**src/rtl/vga_pkg.sv**
```systemverilog
// Shared VGA definitions: 640x480@60 timing, the 12-bit colour type,
// colour-bar constants used by the test pattern and the sprite modules.
package vga_pkg;

  localparam int unsigned VGA_H_ACTIVE = 640;
  localparam int unsigned VGA_H_FP     = 16;
  localparam int unsigned VGA_H_SYNC   = 96;
  localparam int unsigned VGA_H_BP     = 48;
  localparam int unsigned VGA_H_TOTAL  = VGA_H_ACTIVE + VGA_H_FP + VGA_H_SYNC + VGA_H_BP;

  localparam int unsigned VGA_V_ACTIVE = 480;
  localparam int unsigned VGA_V_FP     = 10;
  localparam int unsigned VGA_V_SYNC   = 2;
  localparam int unsigned VGA_V_BP     = 33;
  localparam int unsigned VGA_V_TOTAL  = VGA_V_ACTIVE + VGA_V_FP + VGA_V_SYNC + VGA_V_BP;

  localparam int unsigned CNT_W = 10;

  typedef logic [11:0] color_t;

  localparam color_t COLOR_WHITE   = 12'hFFF;
  localparam color_t COLOR_YELLOW  = 12'hFF0;
  localparam color_t COLOR_CYAN    = 12'h0FF;
  localparam color_t COLOR_GREEN   = 12'h0F0;
  localparam color_t COLOR_MAGENTA = 12'hF0F;
  localparam color_t COLOR_RED     = 12'hF00;
  localparam color_t COLOR_BLUE    = 12'h00F;
  localparam color_t COLOR_BLACK   = 12'h000;

  // Active-high internal flags carried down the delay line
  typedef struct packed {
    logic video_on;
    logic hsync;
    logic vsync;
  } vflags_t;

  // Eight 80-pixel vertical bars across the visible line
  function automatic color_t bar_color(input logic [CNT_W-1:0] col);
    color_t c;
    if      (col < 10'd80)  c = COLOR_WHITE;
    else if (col < 10'd160) c = COLOR_YELLOW;
    else if (col < 10'd240) c = COLOR_CYAN;
    else if (col < 10'd320) c = COLOR_GREEN;
    else if (col < 10'd400) c = COLOR_MAGENTA;
    else if (col < 10'd480) c = COLOR_RED;
    else if (col < 10'd560) c = COLOR_BLUE;
    else                    c = COLOR_BLACK;
    return c;
  endfunction

endpackage

```
**src/rtl/vga_sync_counter.sv**
```systemverilog
// Pixel divider, horizontal/vertical scan counters, raw (undelayed)
// active/sync flags and the registered frame_start pulse.
module vga_sync_counter
  import vga_pkg::*;
#(
  parameter int unsigned H_ACTIVE = VGA_H_ACTIVE,
  parameter int unsigned H_FP     = VGA_H_FP,
  parameter int unsigned H_SYNC   = VGA_H_SYNC,
  parameter int unsigned H_BP     = VGA_H_BP,
  parameter int unsigned V_ACTIVE = VGA_V_ACTIVE,
  parameter int unsigned V_FP     = VGA_V_FP,
  parameter int unsigned V_SYNC   = VGA_V_SYNC,
  parameter int unsigned V_BP     = VGA_V_BP,
  parameter int unsigned CLK_DIV  = 4
) (
  input  logic             clk,
  input  logic             reset,
  output logic             pix_tick,
  output logic [CNT_W-1:0] h_cnt,
  output logic [CNT_W-1:0] v_cnt,
  output logic             video_on,
  output logic             hsync_act,
  output logic             vsync_act,
  output logic             frame_start
);

  localparam int unsigned DIV_W   = $clog2(CLK_DIV);
  localparam int unsigned H_TOTAL = H_ACTIVE + H_FP + H_SYNC + H_BP;
  localparam int unsigned V_TOTAL = V_ACTIVE + V_FP + V_SYNC + V_BP;

  localparam logic [DIV_W-1:0] DIV_LAST = DIV_W'(CLK_DIV - 1);
  localparam logic [CNT_W-1:0] H_LAST   = CNT_W'(H_TOTAL - 1);
  localparam logic [CNT_W-1:0] V_LAST   = CNT_W'(V_TOTAL - 1);
  localparam logic [CNT_W-1:0] H_ACT_C  = CNT_W'(H_ACTIVE);
  localparam logic [CNT_W-1:0] V_ACT_C  = CNT_W'(V_ACTIVE);
  localparam logic [CNT_W-1:0] HS_BEG   = CNT_W'(H_ACTIVE + H_FP);
  localparam logic [CNT_W-1:0] HS_END   = CNT_W'(H_ACTIVE + H_FP + H_SYNC);
  localparam logic [CNT_W-1:0] VS_BEG   = CNT_W'(V_ACTIVE + V_FP);
  localparam logic [CNT_W-1:0] VS_END   = CNT_W'(V_ACTIVE + V_FP + V_SYNC);

  logic [DIV_W-1:0] div_cnt_q, div_cnt_d;
  logic [CNT_W-1:0] h_cnt_q, h_cnt_d;
  logic [CNT_W-1:0] v_cnt_q, v_cnt_d;
  logic             frame_start_q, frame_start_d;

  assign pix_tick = (div_cnt_q == DIV_LAST);

  // Next-state for divider and scan counters; frame_start fires as (0,0) loads
  always_comb begin
    div_cnt_d     = div_cnt_q + 1'b1;
    h_cnt_d       = h_cnt_q;
    v_cnt_d       = v_cnt_q;
    frame_start_d = 1'b0;
    if (pix_tick) begin
      div_cnt_d = '0;
      if (h_cnt_q == H_LAST) begin
        h_cnt_d = '0;
        if (v_cnt_q == V_LAST) begin
          v_cnt_d       = '0;
          frame_start_d = 1'b1;
        end else begin
          v_cnt_d = v_cnt_q + 1'b1;
        end
      end else begin
        h_cnt_d = h_cnt_q + 1'b1;
      end
    end
  end

  // Counter registers with synchronous reset
  always_ff @(posedge clk) begin
    if (reset) begin
      div_cnt_q     <= '0;
      h_cnt_q       <= '0;
      v_cnt_q       <= '0;
      frame_start_q <= 1'b0;
    end else begin
      div_cnt_q     <= div_cnt_d;
      h_cnt_q       <= h_cnt_d;
      v_cnt_q       <= v_cnt_d;
      frame_start_q <= frame_start_d;
    end
  end

  assign h_cnt       = h_cnt_q;
  assign v_cnt       = v_cnt_q;
  assign frame_start = frame_start_q;
  assign video_on    = (h_cnt_q < H_ACT_C) && (v_cnt_q < V_ACT_C);
  assign hsync_act   = (h_cnt_q >= HS_BEG) && (h_cnt_q < HS_END);
  assign vsync_act   = (v_cnt_q >= VS_BEG) && (v_cnt_q < VS_END);

endmodule

```
**src/rtl/vga_timing_gen.sv**
```systemverilog
// VGA timing generator and registered pixel output stage.
// Optional colour-bar test pattern: define VGA_TEST_PATTERN_EN.
module vga_timing_gen
  import vga_pkg::*;
#(
  parameter int unsigned H_ACTIVE   = VGA_H_ACTIVE,
  parameter int unsigned H_FP       = VGA_H_FP,
  parameter int unsigned H_SYNC     = VGA_H_SYNC,
  parameter int unsigned H_BP       = VGA_H_BP,
  parameter int unsigned V_ACTIVE   = VGA_V_ACTIVE,
  parameter int unsigned V_FP       = VGA_V_FP,
  parameter int unsigned V_SYNC     = VGA_V_SYNC,
  parameter int unsigned V_BP       = VGA_V_BP,
  parameter int unsigned CLK_DIV    = 4,
  parameter int unsigned PIPE_DELAY = 2,
  parameter int unsigned SYNC_POL   = 0
) (
  input  logic             clk,
  input  logic             reset,
  output logic [CNT_W-1:0] pix_row,
  output logic [CNT_W-1:0] pix_col,
  output logic             video_on,
  output logic             pix_tick,
  output logic             frame_start,
  input  logic             pattern_en,
  input  logic [11:0]      color_in,
  output logic [3:0]       vga_r,
  output logic [3:0]       vga_g,
  output logic [3:0]       vga_b,
  output logic             vga_hsync,
  output logic             vga_vsync
);

  localparam logic SYNC_ACT = (SYNC_POL != 0);

  logic    hsync_act, vsync_act;
  vflags_t flags_now;

  vga_sync_counter #(
    .H_ACTIVE (H_ACTIVE),
    .H_FP     (H_FP),
    .H_SYNC   (H_SYNC),
    .H_BP     (H_BP),
    .V_ACTIVE (V_ACTIVE),
    .V_FP     (V_FP),
    .V_SYNC   (V_SYNC),
    .V_BP     (V_BP),
    .CLK_DIV  (CLK_DIV)
  ) u_sync_counter (
    .clk         (clk),
    .reset       (reset),
    .pix_tick    (pix_tick),
    .h_cnt       (pix_col),
    .v_cnt       (pix_row),
    .video_on    (video_on),
    .hsync_act   (hsync_act),
    .vsync_act   (vsync_act),
    .frame_start (frame_start)
  );

  assign flags_now = '{video_on: video_on, hsync: hsync_act, vsync: vsync_act};

  // The pattern build also carries the column so bars line up with the delayed flags
`ifdef VGA_TEST_PATTERN_EN
  localparam int unsigned TAP_W = 3 + CNT_W;
  logic [TAP_W-1:0] tap_now;
  assign tap_now = {flags_now, pix_col};
`else
  localparam int unsigned TAP_W = 3;
  logic [TAP_W-1:0] tap_now;
  assign tap_now = flags_now;
`endif

  logic [TAP_W-1:0] tap_out;

  if (PIPE_DELAY > 1) begin : g_dly
    logic [TAP_W-1:0] dly_q [PIPE_DELAY-1];
    logic [TAP_W-1:0] dly_d [PIPE_DELAY-1];

    // Shift the flag delay line one stage per pixel tick
    always_comb begin
      dly_d = dly_q;
      if (pix_tick) begin
        dly_d[0] = tap_now;
        for (int unsigned i = 1; i < PIPE_DELAY - 1; i++) begin
          dly_d[i] = dly_q[i-1];
        end
      end
    end

    // Delay stages clear to inactive so no sync pulse survives a reset
    always_ff @(posedge clk) begin
      if (reset) dly_q <= '{default: '0};
      else       dly_q <= dly_d;
    end

    assign tap_out = dly_q[PIPE_DELAY-2];
  end else begin : g_nodly
    assign tap_out = tap_now;
  end

  vflags_t flags_tap;
  color_t  color_sel;
  assign flags_tap = tap_out[TAP_W-1 -: 3];

`ifdef VGA_TEST_PATTERN_EN
  assign color_sel = pattern_en ? bar_color(tap_out[CNT_W-1:0]) : color_in;
`else
  logic unused_pattern_en;
  assign unused_pattern_en = pattern_en;
  assign color_sel         = color_in;
`endif

  color_t rgb_q, rgb_d;
  logic   hsync_q, hsync_d;
  logic   vsync_q, vsync_d;

  // Output stage: blank outside the active area, apply sync polarity
  always_comb begin
    rgb_d   = rgb_q;
    hsync_d = hsync_q;
    vsync_d = vsync_q;
    if (pix_tick) begin
      rgb_d   = flags_tap.video_on ? color_sel : '0;
      hsync_d = flags_tap.hsync ~^ SYNC_ACT;
      vsync_d = flags_tap.vsync ~^ SYNC_ACT;
    end
  end

  // Output registers, reset to black and inactive sync
  always_ff @(posedge clk) begin
    if (reset) begin
      rgb_q   <= '0;
      hsync_q <= ~SYNC_ACT;
      vsync_q <= ~SYNC_ACT;
    end else begin
      rgb_q   <= rgb_d;
      hsync_q <= hsync_d;
      vsync_q <= vsync_d;
    end
  end

  assign vga_r     = rgb_q[11:8];
  assign vga_g     = rgb_q[7:4];
  assign vga_b     = rgb_q[3:0];
  assign vga_hsync = hsync_q;
  assign vga_vsync = vsync_q;

endmodule
```
**config.mk**
```make
export PLATFORM = asap7
export DESIGN_NAME = vga_timing_gen
export DESIGN_NICKNAME = d
export VERILOG_FILES = /design/src/rtl/vga_pkg.sv /design/src/rtl/vga_sync_counter.sv /design/src/rtl/vga_timing_gen.sv
export SDC_FILE = /design/constraint.sdc
export NUM_CORES = 1
export LEC_CHECK = 0
export ABC_AREA = 1
export BUFFER_PORTS_ARGS = -buffer_cell BUFx2_ASAP7_75t_R
export CAP_MARGIN = 20
export CORE_UTILIZATION = 53
export CORNER = TC
export CTS_CLUSTER_DIAMETER = 8
export DETAILED_ROUTE_END_ITERATION = 10
export GPL_TIMING_DRIVEN = 0
export PLACE_DENSITY = 0.8
export SLEW_MARGIN = 10
export SYNTH_ARGS = -nofsm -noshare
export SYNTH_HDL_FRONTEND = slang
export SYNTH_SLANG_ARGS = --single-unit
```
**constraint.sdc**
```tcl
# times in ps, capacitances in fF
create_clock -name clk -period 350 [get_ports clk]
set_input_delay 52.5 -clock clk [delete_from_list [all_inputs] [get_ports clk]]
set_output_delay 52.5 -clock clk [all_outputs]
set_load 2 [all_outputs]
```
==> impl_results.md, run 1 <==
* Max clock buf depth at 2
* Setup Crit Path Kind: flip-flop to primary output
* Post-synth top area cell: DFFHQNx1
* Fmax at 3.14 GHz
* Die Wd at 9.22 um
* Multi-input logic area at 13.6 um^2
* Initial Util at 54.9%
* Crit Path Max Fanout at 6
* Unique masters post-synth at 29
* Clk root buf: BUFx2
* Top cells by area, synth: DFFHQNx1 (42%), INVx1 (7.3%), NOR2x1 (6.3%), AO32x1 (5.5%), AOI21x1 (4.6%)
* Share of cells above drive strength 1 at 33.7%
* Clock Latency Late Sink at 55 ps
* Tcrit/Tclk final at 90.9%
* ANT cells at 0
* Area of the mapped netlist at 27.7 um^2
* Syn avg cell area at 0.129 um^2
* Synthesized net count at 230
* Fin. Hold Viols at 0
* Post-synth top area share at 42.2%
* YS warnings at 1
* CTS tree: done
* Fillers at 292
* DRT iter0 DRCs at 35
* Overall Power at 245 uW
* Critical Path RT at 298 ps
* Hold Crit Class: input port to flip-flop
* Setup TNS at 0 ps
* RSZ-0062 raised after global routing: false
* Register area at 11.7 um^2
* Global routing usage on M2 at 16.3%
* Max_cap viols at 0
* Setup crit end kind: primary output
* DR WL/cell at 1.48 um
* Hpwl dp at 384 um
* H-tree depth at 2
* Total vias in the final route at 1991
* Fin Hold WS at 15.1 ps
* Area growth from synthesis to layout at 22.2%
* Hold_buf cts at 0
* Ys async rst share at 0%
* Post-DR vias/cell at 6.13
* Gr usage total at 7.35%
* P_leak at 0.0311 uW
* Total global routing overflow at 0
* Post-layout min period at 318 ps
* Slew of the pin with the lowest slew margin at 64.6 ps
* Cell area after layout at 33.8 um^2
* Worst endpoint data arrival time at 266 ps
* Final setup vio count at 0
* Status: finished, final reports clean
* Core ar. at 50.4 um^2
* Vias in the first global route at 1946
* Pwr per Cell Area at 7250 mW/mm^2
* Sink Count at 40
* Post-cts sizing count at 0
* Setup Buffers After CTS at 0
* Main synth FF type: DFFHQNx1
* Clk pin slew, worst setup/hold paths at 42 ps
* Synthesis-stage register bit count at 40
* Final WL at 480 um
* Router iterations before antenna repair at 2
* Pin count of the biggest net entering global routing at 15
* M4 Usage GRT at 2.43%
* Final nets at 287
* Placed instance count at 317
* Non-filler instance count after layout at 325
* Most common cell in the synthesized netlist: INVx1
* Max Slew Vio Count at 0
* IO buf count at 50
* Drt drc at 0
* DP Area at 32.8 um^2
* Detail Route Antenna Nets at 0
* Cts bufs inserted at 5
* Startpoint types: flip-flop
* # rows at 26
* First-pass GRT wire length at 829 um
* GRT busiest layer: M2
* Sequential fraction of the synthesis area at 42.2%
* Top cells by count, synth: INVx1 (46), DFFHQNx1 (40), NOR2x1 (20)
* Post-Syn Instances at 215
* Slew headroom at 79.8%
* Ports at 52
* Skew final at 5.51 ps
* M3 Usage GRT at 14.4%
* Die area at 85.1 um^2
* Die H at 9.22 um
* RD Place Congestion at 0.503
* Max rail drop VDD at 2.02 mV
[cell usage in the layout (no fill, tap or decap), drive strengths merged]
master	instances
BUF	61
INV	49
DFFHQN	40
NOR2	25
AO32	13
AOI21	11
AND3	11
NAND2	11
OAI21	9
AND2	9
AO21	8
NAND3	5
XOR2	4
AND4	3
NOR3	2
AOI211	2
OR3	2
OA211	2
AOI22	2
OR4	1
OR2	1
OA21	1
AO22	1
[worst paths after layout]
| kind | from | end | depth (start not counted) | slack [ps] |
|---|---|---|---|---|
| worst min register to register | vga_vsync | vga_vsync | 1 | 54 |
| worst max register to register | u_sync_counter.div_cnt_q[0] | u_sync_counter.v_cnt[7] | 7 | 69 |
| worst min-delay path | color_in[10] | rgb_q[10] | 2 | 15 |
| worst max-delay path | u_sync_counter.v_cnt[6] | video_on | 5 | 32 |
[through the flow]
stage	worst slack, ps	util, %
after floorplan	89.2	-
after global placement	75.3	65.1
after detailed placement	73.0	65.1
after CTS	30.5	67.1
after global routing	20.5	67.1
final	31.8	67.1
[per-layer routing]
| metal | up-vias | wire length [um] |
|---|---|---|
| M3 | 101 | 226 |
| M1 | 816 | - |
| M2 | 1047 | 196 |
| M6 | 0 | 0 |
| M4 | 27 | 38 |
| M7 | - | 0 |
| M5 | 0 | 20 |
[flip-flops by register name, summed over array words and instances, names as in the netlist]
name                        count
u_sync_counter.v_cnt           10
u_sync_counter.frame_start      1
u_sync_counter.h_cnt           10
vga_vsync                       1
u_sync_counter.div_cnt_q        2
rgb_q                          12
vga_hsync                       1
flags_tap                       3
[cell type report]
class                      count  share of cell area, %
buffer                         5                   1.08
clock buffer                   6                   2.37
clock inverter                 2                  0.561
inverter                      47                   6.12
multi-input combinational    123                   40.1
sequential                    40                   34.5
tap                           52                   4.48
timing repair buffer          50                   10.8
[power by group]
| group | switching, uW | internal (uW) | leakage (uW) |
|---|---|---|---|
| registers | 1.30 | 136 | 0.00875 |
| logic | 7.77 | 5.13 | 0.0210 |
| clock network | 49.1 | 46.1 | 0.00129 |
| total | 58.2 | 187 | 0.0311 |
[critical path: stages, from the launching register on]
cell and delay [ps]:
DFFHQNx1 79, NOR2x1 33, AND3x1 25, OR4x1 40, INVx1 11, BUFx2 21
[kinds of logic after synthesis]
group                  count (synthesis)  synth area share [%]
AO/OA/AOI/OAI                         49                  20.6
buffers and inverters                 52                  8.80
flip-flops                            40                  42.2
AND/OR/NAND/NOR                       70                  26.1
XOR/XNOR                               4                  2.32
No activity file was read; power rests on OpenSTA's default activity.
==> run 2: changes to the inputs <==
--- a/config.mk
+++ b/config.mk
@@ -8,6 +8,7 @@
 export ABC_AREA = 1
 export BUFFER_PORTS_ARGS = -buffer_cell BUFx2_ASAP7_75t_R
 export CAP_MARGIN = 20
+export CORE_ASPECT_RATIO = 0.75
 export CORE_UTILIZATION = 53
 export CORNER = TC
 export CTS_CLUSTER_DIAMETER = 8
==> run 2 against run 1 <==
- core utilization is 0.79 points higher
- non-clock buffer count is the same
- fmax about the same
- sequential share of layout area grew 0.53 points
- first-iteration DRC count up 37%
- clock power down 22%
- final cell count down 2.5%
- total power fell by 8.6%
- combinational power about the same
- via count barely moved
- routed wire length increased by 6.7%
- worst setup slack better by 0.096 ps
- largest cell class unchanged
- largest power group unchanged
==> impl_results.md, run 2 (synthesized netlist as in run 1, its figures left out) <==
* Power share of the clock group at 33.0% (-5.9 points)
* RSZ-0062 raised after global routing: false
* Most flops, register: rgb_q
* Reg2reg end: u_sync_counter.v_cnt[7]
* Status: finished, final reports clean
* Die Wd at 10.3 um (+12%)
* DR WL M4 at 40 um (+5.3%)
* Post-cts sizing count at 0 (unchanged)
* Startpoint types: flip-flop
* Hold Crit Start: color_in[7]
* Die H at 8.26 um (-10%)
* First-pass GRT wire length at 829 um (unchanged)
* ANT cells at 0 (unchanged)
* Internal power at 171 uW (-8.3%)
* Hold_buf cts at 0 (unchanged)
* R2r worst-path depth at 7 (unchanged)
* Fin. Hold Viols at 0 (unchanged)
* M4 Usage GRT at 2.90% (+0.47 points)
* Hold path depth at 2 (unchanged)
* Post-layout min period at 318 ps (-0.0961 ps)
* Fillers at 282 (-3.4%)
* Slew of the pin with the lowest slew margin at 71.4 ps (+6.80 ps)
* Setup Crit Path Kind: flip-flop to primary output
* Total vias in the final route at 1990 (-0.050%)
* Clock Latency Late Sink at 53 ps (-2 ps)
* Setup Buffers After CTS at 0 (unchanged)
* CTS tree: done
* Setup TNS at 0 ps (unchanged)
* RD Place Congestion at 0.524 (+4.1%)
* Overall Power at 224 uW (-8.6%)
* Final setup margin at 31.9 ps (+0.0961 ps)
* IO buf count at 50 (unchanged)
* R2R Setup Slk at 72 ps (+3 ps)
* Total global routing overflow at 0 (unchanged)
* Global routing usage on M2 at 17.5% (+1.2 points)
* Clk root buf: BUFx2
* Worst endpoint data arrival time at 266 ps (about the same)
* Sequential share of power at 61.2% (+5.3 points)
* Fmax at 3.14 GHz (about the same)
* Hpwl dp at 411 um (+6.9%)
* Multi-input logic area at 13.6 um^2 (unchanged)
* Final Util at 67.9% (+0.79 points)
* Post-DR vias/cell at 6.28 (+2.5%)
* Switching pwr at 52.6 uW (-9.6%)
* Number of flip-flops in the largest register at 12 (unchanged)
* Register area at 11.7 um^2 (unchanged)
* M2 WL at 214 um (+9.2%)
* Final setup vio count at 0 (unchanged)
* Max Slew Vio Count at 0 (unchanged)
* Critical R2R Launch: u_sync_counter.div_cnt_q[0]
* Logic pwr share at 5.8% (+0.5 points)
* Max rail drop VDD at 3.02 mV (+49%)
* Hold Crit Class: input port to flip-flop
* Sw frac at 23.5% (-0.26 points)
* Router iterations before antenna repair at 3 (+1)
* Detail Route Antenna Nets at 0 (unchanged)
* Most frequent cells in the layout: BUFx2 (61), INVx1 (46), DFFHQNx1 (40)
* Hold endpoint: rgb_q[7]
* Skew final at 5.07 ps (-0.435 ps)
* Routed wl M3 at 229 um (+1.3%)
* # rows at 22 (-15%)
* Final WL at 512 um (+6.7%)
* DR WL/cell at 1.62 um (+9.4%)
* DP Worst Slack at 75.2 ps (+2.23 ps)
* Drt drc at 0 (unchanged)
* Setup crit end kind: primary output
* Tcrit/Tclk final at 90.9% (about the same)
* Critical Path RT at 298 ps (about the same)
* Sink Count at 40 (unchanged)
* Gr usage total at 7.52% (+0.17 points)
* Most common cell after layout, fill and taps aside: BUFx2
* Pin count of the biggest net entering global routing at 13 (-2)
* GRT busiest layer: M2
* Final nets at 287 (unchanged)
* M3 Usage GRT at 13.4% (-1.0 points)
* P_leak at 0.0306 uW (-1.6%)
* H-tree depth at 2 (unchanged)
* Die area at 85.4 um^2 (+0.37%)
* DRT iter0 DRCs at 48 (+37%)
* Pwr per Cell Area at 6730 mW/mm^2 (-7.2%)
* Ports at 52 (unchanged)
* Max clock buf depth at 2 (unchanged)
* Clk pin slew, worst setup/hold paths at 36 ps (-5 ps)
* Slew headroom at 77.7% (-2.1 points)
* Vias in the first global route at 1831 (-5.9%)
* Share of cells above drive strength 1 at 33.7% (unchanged)
* Max_cap viols at 0 (unchanged)
* Cts bufs inserted at 5 (unchanged)
* Core ar. at 49.1 um^2 (-2.7%)
* Crit Path Max Fanout at 6 (unchanged)
* Initial Util at 56.4% (+1.5 points)
* Area growth from synthesis to layout at 20.4%
## run 2: cell count changes in the layout (fill, tap and decap cells not counted), sizes merged
cell and change:
BUF +1, INV -1
## run 2: power groups by stage
| stage | Clock, uW | Sequential (uW) | Combinational (uW) |
|---|---|---|---|
| final | 73.8 | 137 | 13.1 |
| after CTS | 74.9 | 137 | 13.1 |
| after detailed placement | 0 | 143 | 13.0 |
| after floorplan | 0 | 143 | 8.45 |
| after global routing | 78.4 | 137 | 13.6 |
| after global placement | 0 | 143 | 12.9 |
## run 2: worst max-delay path, stage by stage (launching register included)
cell and delay [ps]:
DFFHQNx1 78, NOR2x1 33, AND3x1 26, OR4x1 39
INVx1 13, BUFx2 22
## run 2: worst max path at each step
stage | slack, ps | start | endpoint
after floorplan | 89 | u_sync_counter.div_cnt_q[0] | u_sync_counter.v_cnt[7]
after global placement | 77 | u_sync_counter.div_cnt_q[0] | u_sync_counter.v_cnt[8]
after detailed placement | 75 | u_sync_counter.div_cnt_q[0] | u_sync_counter.v_cnt[8]
after CTS | 32 | u_sync_counter.v_cnt[6] | video_on
after global routing | 23 | u_sync_counter.v_cnt[6] | video_on
final | 32 | u_sync_counter.v_cnt[6] | video_on
## run 2: routing by layer
| metal | vias up | part of all wire, % |
|---|---|---|
| M7 | - | 0 |
| M6 | 0 | 0 |
| M5 | 0 | 5.5 |
| M4 | 38 | 7.8 |
| M3 | 110 | 45 |
| M2 | 1026 | 42 |
| M1 | 816 | - |
## run 2: final cells by class
class	count	area share, %
Timing Repair Buffer	50	10.9
Buffer	5	1.09
Sequential cell	40	35.0
Clock buffer	7	1.93
Tap cell	44	3.85
Inverter	47	6.22
Multi-Input combinational cell	123	40.7
Clock inverter	1	0.219
## run 2: through the flow
stage          cell area (um^2)  hold slack (ps)  instances
2_1_floorplan              27.7             52.1        215
3_5_place_dp               32.6             53.6        309
3_3_place_gp               32.6             53.4        309
5_1_grt                    33.3             13.9        317
4_1_cts                    33.3             17.1        317
6_report                   33.3             18.9        317
